$ cat config.mk
export PLATFORM = ihp-sg13g2
export DESIGN_NAME = vga_bg_renderer
export DESIGN_NICKNAME = d
export VERILOG_FILES = /design/src/rtl/vga_bg_renderer.sv
export SDC_FILE = /design/constraint.sdc
export NUM_CORES = 1
export LEC_CHECK = 0
export ABC_AREA = 1
export BUFFER_PORTS_ARGS = -buffer_cell sg13g2_buf_2
export CORE_ASPECT_RATIO = 1.1
export CORE_MARGIN = 18
export CORE_UTILIZATION = 30
export DETAILED_ROUTE_END_ITERATION = 8
export PLACE_DENSITY = 0.49
export SLEW_MARGIN = 20
export SYNTH_ARGS = -nofsm -noshare
export SYNTH_HDL_FRONTEND = slang
export SYNTH_SLANG_ARGS = --single-unit
$ cat constraint.sdc
create_clock -name clk -period 1.72 [get_ports clk]
set_input_delay 0.172 -clock clk [delete_from_list [all_inputs] [get_ports clk]]
set_output_delay 0.172 -clock clk [all_outputs]
set_load 0.05 [all_outputs]
$ cat src/rtl/vga_bg_renderer.sv
// vga_bg_renderer: registered sky/grass background with grass scroll and
// a day/night fade FSM.
//
// Ports:
//   clk, reset     - clock and synchronous active-high reset
//   bright         - high in the active display area
//   hCount/vCount  - current scan position
//   mode_toggle    - single-cycle pulse requesting a day<->night change
//   scroll_en      - level; grass scrolls one pixel per SCROLL_DIV frames
//   rgb            - {R,G,B} colour of the previous cycle's position
//   night/busy     - registered FSM status flags
//
// Optional build macro: STARS_EN adds fixed stars to the night sky.
module vga_bg_renderer #(
    parameter int HORIZON     = 240,
    parameter int SCROLL_DIV  = 2,
    parameter int FADE_FRAMES = 8,
    parameter int MAX_DIM     = 4
) (
    input  logic        clk,
    input  logic        reset,
    input  logic        bright,
    input  logic [9:0]  hCount,
    input  logic [9:0]  vCount,
    input  logic        mode_toggle,
    input  logic        scroll_en,
    output logic [11:0] rgb,
    output logic        night,
    output logic        busy
);

    typedef enum logic [1:0] {DAY, FADE_DN, NIGHT, FADE_UP} state_t;

    state_t      state_q, state_d;
    logic [2:0]  dim_q, dim_d;
    logic [4:0]  scroll_off_q, scroll_off_d;
    logic [15:0] scroll_cnt_q, scroll_cnt_d;
    logic [15:0] fade_cnt_q, fade_cnt_d;
    logic [9:0]  prev_h_q, prev_v_q;
    logic [11:0] rgb_q, rgb_d;
    logic        night_q, night_d;
    logic        busy_q, busy_d;

    logic        tick;
    logic [9:0]  sx;
    logic        stripe;
    logic [3:0]  dim4;

    // One pulse per frame, even when the origin pixel is held many cycles.
    assign tick = (hCount == 10'd0) && (vCount == 10'd0) &&
                  !((prev_h_q == 10'd0) && (prev_v_q == 10'd0));

    assign sx     = hCount + {5'd0, scroll_off_q};
    assign stripe = sx[4] ^ vCount[3];
    assign dim4   = {1'b0, dim_q};

    always_comb begin
        rgb_d = 12'h000;
        if (bright) begin
            if (vCount < 10'(HORIZON)) begin
                rgb_d = {8'h00, 4'({1'b0, vCount[7:5]}) + 4'd4 - dim4};
`ifdef STARS_EN
                if (state_q == NIGHT &&
                    (hCount[5:0] ^ vCount[5:0]) == 6'h2A)
                    rgb_d = 12'hFFF;
`endif
            end else begin
                rgb_d = {4'h0, 4'd8 + (stripe ? 4'd4 : 4'd0) - dim4, 4'h1};
            end
        end
    end

    always_comb begin
        scroll_cnt_d = scroll_cnt_q;
        scroll_off_d = scroll_off_q;
        if (tick && scroll_en) begin
            if (scroll_cnt_q == 16'(SCROLL_DIV - 1)) begin
                scroll_cnt_d = 16'd0;
                scroll_off_d = scroll_off_q + 5'd1;
            end else begin
                scroll_cnt_d = scroll_cnt_q + 16'd1;
            end
        end
    end

    always_comb begin
        state_d    = state_q;
        dim_d      = dim_q;
        fade_cnt_d = fade_cnt_q;
        unique case (state_q)
            DAY: begin
                if (mode_toggle) begin
                    state_d    = FADE_DN;
                    fade_cnt_d = 16'd0;
                end
            end
            FADE_DN: begin
                if (tick) begin
                    if (fade_cnt_q == 16'(FADE_FRAMES - 1)) begin
                        fade_cnt_d = 16'd0;
                        dim_d      = dim_q + 3'd1;
                        if (dim_d == 3'(MAX_DIM))
                            state_d = NIGHT;
                    end else begin
                        fade_cnt_d = fade_cnt_q + 16'd1;
                    end
                end
            end
            NIGHT: begin
                if (mode_toggle) begin
                    state_d    = FADE_UP;
                    fade_cnt_d = 16'd0;
                end
            end
            FADE_UP: begin
                if (tick) begin
                    if (fade_cnt_q == 16'(FADE_FRAMES - 1)) begin
                        fade_cnt_d = 16'd0;
                        dim_d      = dim_q - 3'd1;
                        if (dim_d == 3'd0)
                            state_d = DAY;
                    end else begin
                        fade_cnt_d = fade_cnt_q + 16'd1;
                    end
                end
            end
        endcase
        night_d = (state_d == NIGHT);
        busy_d  = (state_d == FADE_DN) || (state_d == FADE_UP);
    end

    always_ff @(posedge clk) begin
        if (reset) begin
            state_q      <= DAY;
            dim_q        <= 3'd0;
            scroll_off_q <= 5'd0;
            scroll_cnt_q <= 16'd0;
            fade_cnt_q   <= 16'd0;
            prev_h_q     <= 10'd0;
            prev_v_q     <= 10'd0;
            rgb_q        <= 12'h000;
            night_q      <= 1'b0;
            busy_q       <= 1'b0;
        end else begin
            state_q      <= state_d;
            dim_q        <= dim_d;
            scroll_off_q <= scroll_off_d;
            scroll_cnt_q <= scroll_cnt_d;
            fade_cnt_q   <= fade_cnt_d;
            prev_h_q     <= hCount;
            prev_v_q     <= vCount;
            rgb_q        <= rgb_d;
            night_q      <= night_d;
            busy_q       <= busy_d;
        end
    end

    assign rgb   = rgb_q;
    assign night = night_q;
    assign busy  = busy_q;

endmodule
Word level (Yosys, flattened, before mapping)
Index checks and enable logic that the tools add are counted.

word-level totals
  flip-flop bits (word level) = 76
  input bits = 25
  output and inout bits = 14
  logic and storage cells = 83

cells by class
  $add $sub $neg = 10
  order comparisons = 1
  eq/ne operators = 15
  mux-type cells = 21
  bitwise gates (word level) = 3
  reductions and logical operators = 21

operators with widths
  cell                                                         number
  two-way mux 16 bit                                           4
  zero test 10 bit                                             4
  adder 16 x 1 -> 16 bit, second input constant                2
  one-hot mux 16 bit (2 select lines)                          1
  == test 16 x 1 -> 1 bit, second input constant               1
  == test 16 x 3 -> 1 bit, second input constant               1
  two-way mux 2 bit                                            8
  two-way mux 3 bit                                            5
  less-than comparator 10 x 8 -> 1 bit, second input constant  1
  == test 2 bit, second input constant                         4
  != test 2 bit, second input constant                         4
  one-hot mux 2 bit (4 select lines)                           1
  subtractor 4 x 3 -> 4 bit                                    2
  one-hot mux 3 bit (2 select lines)                           1
  OR reduction 2 bit                                           3
  OR reduction 3 bit                                           2
  adder 5 x 1 -> 5 bit, second input constant                  1
  adder 5 bit                                                  1
  AND reduction 5 bit                                          1
  adder 3 x 3 -> 4 bit, second input constant                  1
  adder 4 x 3 -> 4 bit, first input constant                   1
  == test 2 x 1 -> 1 bit, second input constant                2
  logical AND 1 bit                                            4
  != test 2 x 1 -> 1 bit, second input constant                2
  12 further kinds                                             14

Depth between registers and ports, before layout
Gate-level depths: netlist of the first run.

  depth in word-level cells = 8
  depth in mapped cells = 12
  gate-level depth less buffers = 12

Worst setup path after synthesis of the first run
OpenSTA, ideal clock, no wires.

  kind = register to register
  start point = register scroll_cnt_q[1]
  end point = register scroll_cnt_q[15]
  data arrival time = 1103 ps
  path slack = 491 ps
  stages on the path, launching flop included = 12
  path buffers = 0
  clock period less this slack = 1229 ps
  path through = dfrbpq_1 > nand2_2 > nor2_2 > nand3_1 > nor3_2 > nand3_1 > nor2_1 > nand3_1 > nand2_1 > nand2_1 > nand2_1 > a21oi_1

on the way
  cells in the longest elaborated chain, start to end = 2

RTL lines
  what                                                                      line    text
  start, declared                                                           37      logic [15:0] scroll_cnt_q, scroll_cnt_d;
  start signal, assigned                                                    148     scroll_cnt_q <= scroll_cnt_d;
  adder 16 x 1 -> 16 bit / == test 16 x 1 -> 1 bit (equally long branches)  81, 77
  two-way mux 16 bit *                                                      77      if (scroll_cnt_q == 16'(SCROLL_DIV - 1)) begin

Every way passes the cells marked *; elsewhere a longest branch is shown, timed or not.
A chain may end at the register's enable or synchronous reset.

Final worst setup path of the first run
  start point = register prev_h_q[0]
  end point = register scroll_cnt_q[5]

on the way
  cells in the longest elaborated chain, start to end = 5

RTL lines
  what                    line  text
  start, declared         39    logic [9:0] prev_h_q, prev_v_q;
  start signal, assigned  150   prev_h_q <= hCount;
  zero test 10 bit        51    !((prev_h_q == 10'd0) && (prev_v_q == 10'd0));
  logical AND 1 bit       51
  zero test 1 bit         51
  logical AND 1 bit       50    assign tick = (hCount == 10'd0) && (vCount == 10'd0) &&
  logical AND 1 bit       76    if (tick && scroll_en) begin

No other way between the ends.

==> impl_metrics.json, run 1 <==
{
  "area_growth_pct": 24.7,
  "synth.distinct_cells": 31,
  "ys_seq_elements": 71,
  "final_max_slew_viol_count": 0,
  "route.detailed.drc": 0,
  "drv_fanout": 1,
  "fin_nets": 591,
  "tightest_slew_ns": 0.245,
  "cts_hold_buf": 0,
  "root_buffer": "buf_8",
  "ys.warnings.count": 1,
  "core_area_sq_um": 21900,
  "reg2regPathDepth": 8,
  "cts_max_level": 4,
  "ys_seq_area_share_pct": 52.3,
  "design.die.area_sq_um": 34200,
  "reg2reg_from": "prev_h_q[0]",
  "gr-total-overflow": 0,
  "ir_drop_mv": 6.45,
  "worstPathArrival_ns": 1.64,
  "timing.final.crit_share_pct": 86.3,
  "clk_pin_slew_ns": 0.03,
  "use_metal3_pct": 6.97,
  "grtUsageTotal_pct": 4.62,
  "maxCapViolations": 0,
  "critPathKind": "reg -> reg",
  "initial_utilization_pct": 30.3,
  "ys.flop_type": "dfrbpq_1",
  "violations": "max-fanout violations",
  "drive_above_1_share_pct": 14.3,
  "synthCells": 439,
  "slew_headroom_pct": 90.2,
  "numCtsBuffers": 17,
  "tritoncts": "done",
  "worstHoldEndpoint": "prev_h_q[8]",
  "status": "complete, but fails checks",
  "power_density_nw_per_um2": 531,
  "clock-sinks": 71,
  "dieHeight_microns": 192,
  "grt_start_max_net_pins": 17,
  "n_antenna_cell": 0,
  "wl_per_cell_microns": 18.9,
  "hold_depth": 3,
  "ant_nets": 0,
  "finalSetupViolations": 0,
  "final_area_sq_um": 8290,
  "first_pass_iters": 4,
  "grt_use_metal4_pct": 0.0132,
  "rsz0062_at_grt": "false",
  "crit_fanout": 8,
  "taps": 0,
  "io_buffers": 34,
  "start_kind": "flip-flop",
  "busiest_layer": "Metal2",
  "hold_path_class": "in -> reg",
  "synth_area_per_cell_sq_um": 15.1,
  "crit_path_end_kind": "flip-flop",
  "gp_congestion": 0.454,
  "place_hpwl_microns": 8590,
  "cp.required_ns": 1.88,
  "grt_pass1_vias": 3045,
  "rows": 41,
  "vias_per_cell": 5.02,
  "fin_ws_ns": 0.236,
  "dr_total_vias": 2876,
  "synth_area_sq_um": 6640,
  "dieWidth_microns": 178,
  "r2r_slack_ns": 0.24,
  "fin_crit_ns": 1.48,
  "grt_pass1_wl_microns": 17700,
  "fmax_mhz": 674,
  "fin_skew_ns": 0.00368,
  "postCtsSetupBuffers": 0,
  "routed_wl_microns": 10800,
  "finalHoldViolCount": 0,
  "clock_latency_ns": 0.29,
  "placed_cell_area_sq_um": 7490,
  "worstReg2RegEnd": "scroll_cnt_q[5]",
  "drtIter0Drc": 68,
  "min-delay-start": "hCount[8]",
  "p_leak_nw": 883,
  "cts_resized": 0,
  "antenna_found_initial": 0,
  "fin_setup_tns_ns": 0,
  "io_pins": 39,
  "use_metal2_pct": 12.1,
  "dpl_worst_slack_ns": 0.188,
  "clockBufferDepth": 2
}
==> sequential cells by signal, summed over array words and instances (netlist names) <==
register,cells
fade_cnt_q,16
scroll_cnt_q,16
prev_h_q,10
prev_v_q,10
rgb,8
scroll_off_q,5
dim_q,3
busy,1
night,1
state_q,1
==> kinds of logic after synthesis <==
logic type	synth area share, %
other	0.218
AND/OR/NAND/NOR	28.0
AO/OA/AOI/OAI	7.29
flip-flops	52.3
XOR/XNOR	4.81
buffers and inverters	7.32
==> synthesized netlist by cell type, types with 2 or more instances <==
library cell	n	share of area, %
a21oi_1	36	4.9
and2_1	5	0.68
buf_1	10	1.1
dfrbpq_1	71	52
inv_1	53	4.3
inv_4	10	1.6
nand2_1	59	6.4
nand2_2	3	0.49
nand2b_1	3	0.41
nand3_1	18	2.5
nand3b_1	2	0.38
nand4_1	4	0.66
nor2_1	65	7.1
nor2_2	7	1.1
nor2b_1	9	1.2
nor2b_2	3	0.57
nor3_1	24	3.3
nor3_2	4	0.98
nor4_1	8	1.3
nor4_2	2	0.66
o21ai_1	13	1.8
xnor2_1	19	4.2
xor2_1	3	0.66
==> critical path, stage by stage (launching register included) <==
cell and delay [ns]:
dfrbpq_1 0.17, nor4_1 0.20, nand4_1 0.23, and2_1 0.19, nand2_2 0.09, buf_1 0.12, buf_1 0.18, nor3_1 0.07
nor3_1 0.10
==> area by class of cell <==
cell class / instances / area [sq um]
tie cells: 75 / 544
flip-flops and latches: 71 / 3480
multi-input cells: 291 / 2670
clock inverters: 9 / 49.0
repair buffers: 46 / 396
inverters: 64 / 405
clock buffers: 17 / 749
fillers: 1433 / 13700
==> through the flow <==
stage	hold slack (ns)	instances	utilization [%]	power [mW]
CTS	0.00780	573	37.8	4.45
global placement	0.291	547	34.1	2.44
detailed placement	0.293	547	34.1	2.44
finish	0.0267	573	37.8	4.40
global route	0.00143	573	37.8	4.53
floorplan	0.245	512	-	2.39
==> how the worst max path moves through the flow <==
| stage | startpoint | end | slack (ns) | depth (start not counted) |
|---|---|---|---|---|
| detailed placement | vCount[1] | scroll_cnt_q[10] | 0.19 | 11 |
| finish | prev_h_q[0] | scroll_cnt_q[5] | 0.24 | 8 |
| floorplan | scroll_cnt_q[1] | scroll_cnt_q[15] | 0.49 | 11 |
| global placement | prev_h_q[3] | scroll_cnt_q[5] | 0.19 | 8 |
| global route | prev_h_q[0] | scroll_cnt_q[5] | 0.02 | 8 |
| CTS | prev_h_q[3] | scroll_cnt_q[5] | 0.17 | 8 |
==> report_power, final <==
| part | switching, mW | internal (mW) |
|---|---|---|
| Combinational | 0.103 | 0.0474 |
| Clock | 0.574 | 1.40 |
| Sequential | 0.00640 | 2.27 |
| Total | 0.683 | 3.72 |
==> metal layers <==
metal	vias up	wire [microns]
Metal5	-	0
Metal4	0	102
Metal3	23	4600
Metal2	1204	6150
Metal1	1649	-
==> layout by cell type, fill, tap and decap left out, drive strengths merged <==
master  synthesis  routed
a21oi          37      37
a221oi          1       1
a22oi           1       1
and2            5       5
and4            1       1
buf            11      63
dfrbpq         71      71
inv            64      73
nand2          62      62
nand2b          3       3
nand3          18      18
nand3b          2       2
nand4           4       4
nor2           72      72
nor2b          12      12
nor3           28      28
nor4           10      10
o21ai          13      13
tiehi           1      71
tielo           1       4
xnor2          19      19
xor2            3       3
Power figures use the tool's default switching activity.
==> run 2: changes to the inputs <==
--- a/config.mk
+++ b/config.mk
@@ -11,7 +11,6 @@
 export CORE_MARGIN = 18
 export CORE_UTILIZATION = 30
 export DETAILED_ROUTE_END_ITERATION = 8
-export PLACE_DENSITY = 0.49
 export SLEW_MARGIN = 20
 export SYNTH_ARGS = -nofsm -noshare
 export SYNTH_HDL_FRONTEND = slang
==> impl_metrics.json, run 2 (synthesized netlist as in run 1, its figures left out) <==
{
  "status": "complete, but fails checks",
  "violations": "max-fanout violations",
  "hold_depth": 3,
  "cp.depth": 15,
  "slew_headroom_pct": 90.9,
  "finalHoldViolCount": 0,
  "cts_max_level": 4,
  "final_cell_mix": "dfrbpq_1, tiehi, nor2_1, inv_1, nand2_1",
  "top_layer": "Metal4",
  "drive_above_1_share_pct": 14.2,
  "cpPeakStageDelay_ns": 0.36,
  "p_leak_nw": 887,
  "grt_pass1_vias": 3015,
  "wl_metal3_microns": 4460,
  "io_pins": 39,
  "clockPowerShare_pct": 44.8,
  "route.detailed.drc": 0,
  "worstHoldEndpoint": "prev_v_q[1]",
  "grt_pass1_wl_microns": 18300,
  "gp_congestion": 0.455,
  "final_area_sq_um": 8340,
  "clock_latency_ns": 0.30,
  "worstPathArrival_ns": 1.76,
  "clock-sinks": 71,
  "slowest_stage": "dlygate4sd3_1",
  "ir_drop_mv": 13.5,
  "rsz0062_at_grt": "false",
  "metal4_length_microns": 231,
  "metal2_length_microns": 6240,
  "wl_per_cell_microns": 19.0,
  "fin_nets": 594,
  "place_hpwl_microns": 8650,
  "start_kind": "primary input",
  "tritoncts": "done",
  "numCtsBuffers": 17,
  "cts_resized": 0,
  "grtUsageTotal_pct": 4.68,
  "power_mw": 4.39,
  "fin_crit_ns": 1.61,
  "grt_start_max_net_pins": 17,
  "drv_fanout": 1,
  "placed_cell_area_sq_um": 7490,
  "reg_top3": "fade_cnt_q x16, scroll_cnt_q x16",
  "root_buffer": "buf_8",
  "p_sw_share_pct": 15.2,
  "timing.final.crit_share_pct": 93.5,
  "min-delay-start": "vCount[1]",
  "dieWidth_microns": 178,
  "finalSetupViolations": 0,
  "core_area_sq_um": 21900,
  "reg2regPathDepth": 11,
  "p_sw_mw": 0.670,
  "r2r_slack_ns": 0.29,
  "dr_total_vias": 2949,
  "cpLargestDelayFamily": "simple AND/OR/NAND/NOR gates",
  "first_pass_iters": 4,
  "whs_ns": 0.0307,
  "tightest_slew_ns": 0.228,
  "io_buffers": 34,
  "crit_chain": "dlygate4sd3_1 -> buf_2 -> inv_4 -> nand4_1 -> nor2_1 -> nand2_1 -> nor2b_2 -> and2_1 -> nand2_2 -> buf_1 -> nor2_2 -> nand2_1 -> nor2_1 -> nor2_1 -> nor3_1",
  "final_max_slew_viol_count": 0,
  "dieHeight_microns": 192,
  "fin_skew_ns": 0.0193,
  "crit_path_end_kind": "flip-flop",
  "clk_pin_slew_ns": 0.03,
  "fillers": 1412,
  "power_density_nw_per_um2": 527,
  "gr-total-overflow": 0,
  "worstReg2RegEnd": "scroll_off_q[1]",
  "critPathBufInv": 4,
  "crit_fanout": 6,
  "n_antenna_cell": 0,
  "initial_utilization_pct": 30.3,
  "ant_nets": 0,
  "fin_setup_tns_ns": 0,
  "taps": 0,
  "area_growth_pct": 25.5,
  "routed_wl_microns": 10900,
  "reg2reg_from": "prev_v_q[8]",
  "cp.required_ns": 1.87,
  "critPathKind": "in -> reg",
  "vias_per_cell": 5.12,
  "fmax_mhz": 622,
  "maxCapViolations": 0,
  "antenna_found_initial": 0,
  "clockBufferDepth": 2,
  "cell_internal_pwr_mw": 3.72,
  "p_comb_share_pct": 3.5,
  "design.die.area_sq_um": 34200,
  "drtIter0Drc": 123,
  "hold_path_class": "in -> reg",
  "p_seq_share_pct": 51.7,
  "crit_top_cell": "nor2_1",
  "rows": 41
}
==> run 2: cell count changes in the layout (fill, tap and decap cells not counted) <==
cell	before	now
dlygate4sd3_1	0	3
==> run 2: cell type report <==
cell class / count / area (sq um) / share of cell area (%)
flip-flops and latches: 71 / 3480 / 41.7
multi-input cells: 291 / 2670 / 32.0
clock buffers: 17 / 749 / 8.99
tie cells: 75 / 544 / 6.53
repair buffers: 49 / 445 / 5.33
inverters: 64 / 405 / 4.85
clock inverters: 9 / 49.0 / 0.588
==> run 2: what timing repair did <==
item,in CTS,in global routing
endpoints found under the hold margin,0,3
hold buffers,0,3
setup buffers,0,0
==> run 2: worst max path at each step <==
stage / startpoint / end / slack, ns
6_report: vCount[2] / scroll_cnt_q[3] / 0.11
5_1_grt: vCount[2] / scroll_cnt_q[3] / 0.006
4_1_cts: prev_h_q[3] / scroll_off_q[3] / 0.27
3_5_place_dp: vCount[1] / scroll_cnt_q[3] / 0.18
3_3_place_gp: vCount[1] / scroll_cnt_q[3] / 0.21
2_1_floorplan: scroll_cnt_q[1] / scroll_cnt_q[15] / 0.49
==> run 2: through the flow <==
step                      worst slack [ns]  utilization, %  std cells
after CTS                            0.271            37.8        573
after floorplan                      0.491               -        512
after global placement               0.212            34.1        547
final                                0.112            38.0        576
after global routing               0.00607            38.0        576
after detailed placement             0.179            34.1        547
==> run 2: tightest hold or removal path, cell delays in order <==
cell and delay, ns:
buf_2 0.07, inv_4 0.03, nor2_1 0.02
==> run 2: power groups by stage <==
stage               logic (mW)  registers [mW]  clock network, mW
floorplan               0.0856            2.30                  0
global placement         0.147            2.29                  0
detailed placement       0.148            2.29                  0
CTS                      0.149            2.27               2.00
global route             0.174            2.27               2.08
finish                   0.154            2.27               1.97
==> run 2: routing by layer <==
metal,vias up,GRT usage [%]
Metal5,-,0
Metal4,0,0
Metal3,42,6.80
Metal2,1252,12.6
Metal1,1655,-
==> run 3: changes to the inputs <==
--- a/config.mk
+++ b/config.mk
@@ -10,7 +10,9 @@
 export CORE_ASPECT_RATIO = 1.1
 export CORE_MARGIN = 18
 export CORE_UTILIZATION = 30
+export CTS_CLUSTER_SIZE = 7
 export DETAILED_ROUTE_END_ITERATION = 8
+export HOLD_SLACK_MARGIN = 0.1
 export SLEW_MARGIN = 20
 export SYNTH_ARGS = -nofsm -noshare
 export SYNTH_HDL_FRONTEND = slang
==> impl_metrics.json, run 3 (synthesized netlist as in run 1, its figures left out) <==
{
  "gp_congestion": 0.455,
  "violations": "max-fanout violations",
  "clockPowerShare_pct": 44.5,
  "ant_nets": 0,
  "multiInputGateArea_sq_um": 2670,
  "drtIter0Drc": 161,
  "fin_ws_ns": 0.120,
  "route.detailed.drc": 0,
  "wl_per_cell_microns": 18.8,
  "io_pins": 39,
  "p_leak_nw": 875,
  "p_seq_share_pct": 51.4,
  "initial_utilization_pct": 30.3,
  "grt_pass1_wl_microns": 18800,
  "tritoncts": "done",
  "gr-total-overflow": 0,
  "clockBufferDepth": 2,
  "cpPeakStageDelay_ns": 0.37,
  "n_antenna_cell": 0,
  "root_buffer": "buf_8",
  "maxCapViolations": 0,
  "rows": 41,
  "fin_setup_tns_ns": 0,
  "hold_path_class": "in -> reg",
  "final_cell_mix": "dfrbpq_1, tiehi, nor2_1, inv_1, nand2_1",
  "timing.final.crit_share_pct": 93.0,
  "register_area_sq_um": 3480,
  "p_comb_share_pct": 4.1,
  "first_pass_iters": 4,
  "clk_pin_slew_ns": 0.03,
  "dr_total_vias": 3007,
  "core_area_sq_um": 21900,
  "worstPathArrival_ns": 1.75,
  "cell_internal_pwr_mw": 3.74,
  "routed_wl_microns": 11200,
  "grtUsageTotal_pct": 4.81,
  "metal2_length_microns": 6600,
  "finalHoldViolCount": 0,
  "clock-sinks": 71,
  "antenna_found_initial": 0,
  "rsz0062_at_grt": "true",
  "wl_metal3_microns": 4510,
  "final_max_slew_viol_count": 0,
  "status": "complete, but fails checks",
  "taps": 0,
  "dieWidth_microns": 178,
  "place_hpwl_microns": 8650,
  "clock_latency_ns": 0.30,
  "design.die.area_sq_um": 34200,
  "p_sw_mw": 0.676,
  "fillers": 1379,
  "metal4_length_microns": 136,
  "power_mw": 4.42,
  "critPathKind": "in -> reg",
  "crit_chain": "dlygate4sd3_1 -> buf_2 -> inv_4 -> nand4_1 -> nor2_1 -> nand2_1 -> nor2b_2 -> and2_2 -> nand2_2 -> buf_2 -> nor2_2 -> nand2_1 -> nor2_1 -> nor2_1 -> nor3_1",
  "area_growth_pct": 30.4,
  "start_kind": "primary input",
  "finalSetupViolations": 0,
  "power_density_nw_per_um2": 510,
  "fin_crit_ns": 1.60,
  "crit_top_cell": "nor2_1",
  "dieHeight_microns": 192,
  "dpl_worst_slack_ns": 0.179,
  "crit_fanout": 6,
  "ir_drop_mv": 13.4,
  "crit_path_end_kind": "flip-flop",
  "io_buffers": 34,
  "grt_start_max_net_pins": 17,
  "drive_above_1_share_pct": 14.0,
  "tightest_slew_ns": 0.229,
  "fin_nets": 616,
  "slew_headroom_pct": 90.9,
  "p_sw_share_pct": 15.3,
  "slowest_stage": "dlygate4sd3_1",
  "drv_fanout": 1,
  "reg_top3": "fade_cnt_q x16, scroll_cnt_q x16",
  "fin_skew_ns": 0.0203,
  "grt_pass1_vias": 3116,
  "numCtsBuffers": 17,
  "cts_max_level": 4,
  "vias_per_cell": 5.03,
  "fmax_mhz": 625,
  "cp.required_ns": 1.87
}
-- run 3: cell types whose count changed in the layout (fill, tap and decap cells not counted) --
cell and change:
dlygate4sd3_1 +18, and2_2 +1, and2_1 -1, buf_2 +1, buf_1 +3
-- run 3: timing repair --
| item | 4_1_cts | 5_1_grt |
|---|---|---|
| gates resized for setup | 0 | 2 |
| hold endpoints to repair | 22 | 0 |
| hold buffers | 21 | 0 |
| endpoints found under the setup margin | 0 | 7 |
| setup buffers | 0 | 4 |
-- run 3: final timing paths --
| check | end | slack, ns | start | cells past startpoint |
|---|---|---|---|---|
| worst min register to register | fade_cnt_q[4] | 0.29 | fade_cnt_q[4] | 2 |
| worst max-delay path | scroll_cnt_q[3] | 0.12 | vCount[4] | 15 |
| worst min-delay path | dim_q[1] | 0.18 | reset | 4 |
| worst max register to register | scroll_cnt_q[15] | 0.29 | scroll_cnt_q[1] | 11 |
-- run 3: power by group through the flow --
stage	combinational, mW	sequential, mW	clock [mW]
after floorplan	0.0856	2.30	0
after global routing	0.202	2.27	2.08
after detailed placement	0.148	2.29	0
after global placement	0.147	2.29	0
final	0.179	2.27	1.97
after CTS	0.178	2.27	2.00
-- run 3: worst max-delay path, delay by kind of cell --
family,cells,cell delay (ns)
buffers and inverters,4,0.62
AND/OR/NAND/NOR,11,0.97
-- run 3: metal layers --
layer,part of all wire (%),global-route usage [%],vias to the layer above
Metal5,0,0,-
Metal4,1.2,0,0
Metal3,40,6.98,30
Metal2,59,12.9,1280
Metal1,-,-,1697
-- run 3: area by class of cell --
type | instances | share of cell area [%]
timing repair buffer | 71 | 8.88
tie | 75 | 6.28
multi-input combinational | 291 | 30.8
sequential | 71 | 40.2
clock inverter | 9 | 0.566
clock buffer | 17 | 8.65
inverter | 64 | 4.67
-- run 3: through the flow --
stage | std cells | util (%) | cell area (sq um) | hold slack [ns]
after floorplan | 512 | - | 7170 | 0.245
after global placement | 547 | 34.1 | 7490 | 0.286
after detailed placement | 547 | 34.1 | 7490 | 0.287
after CTS | 594 | 39.3 | 8630 | 0.196
after global routing | 598 | 39.5 | 8660 | 0.179
final | 598 | 39.5 | 8660 | 0.185
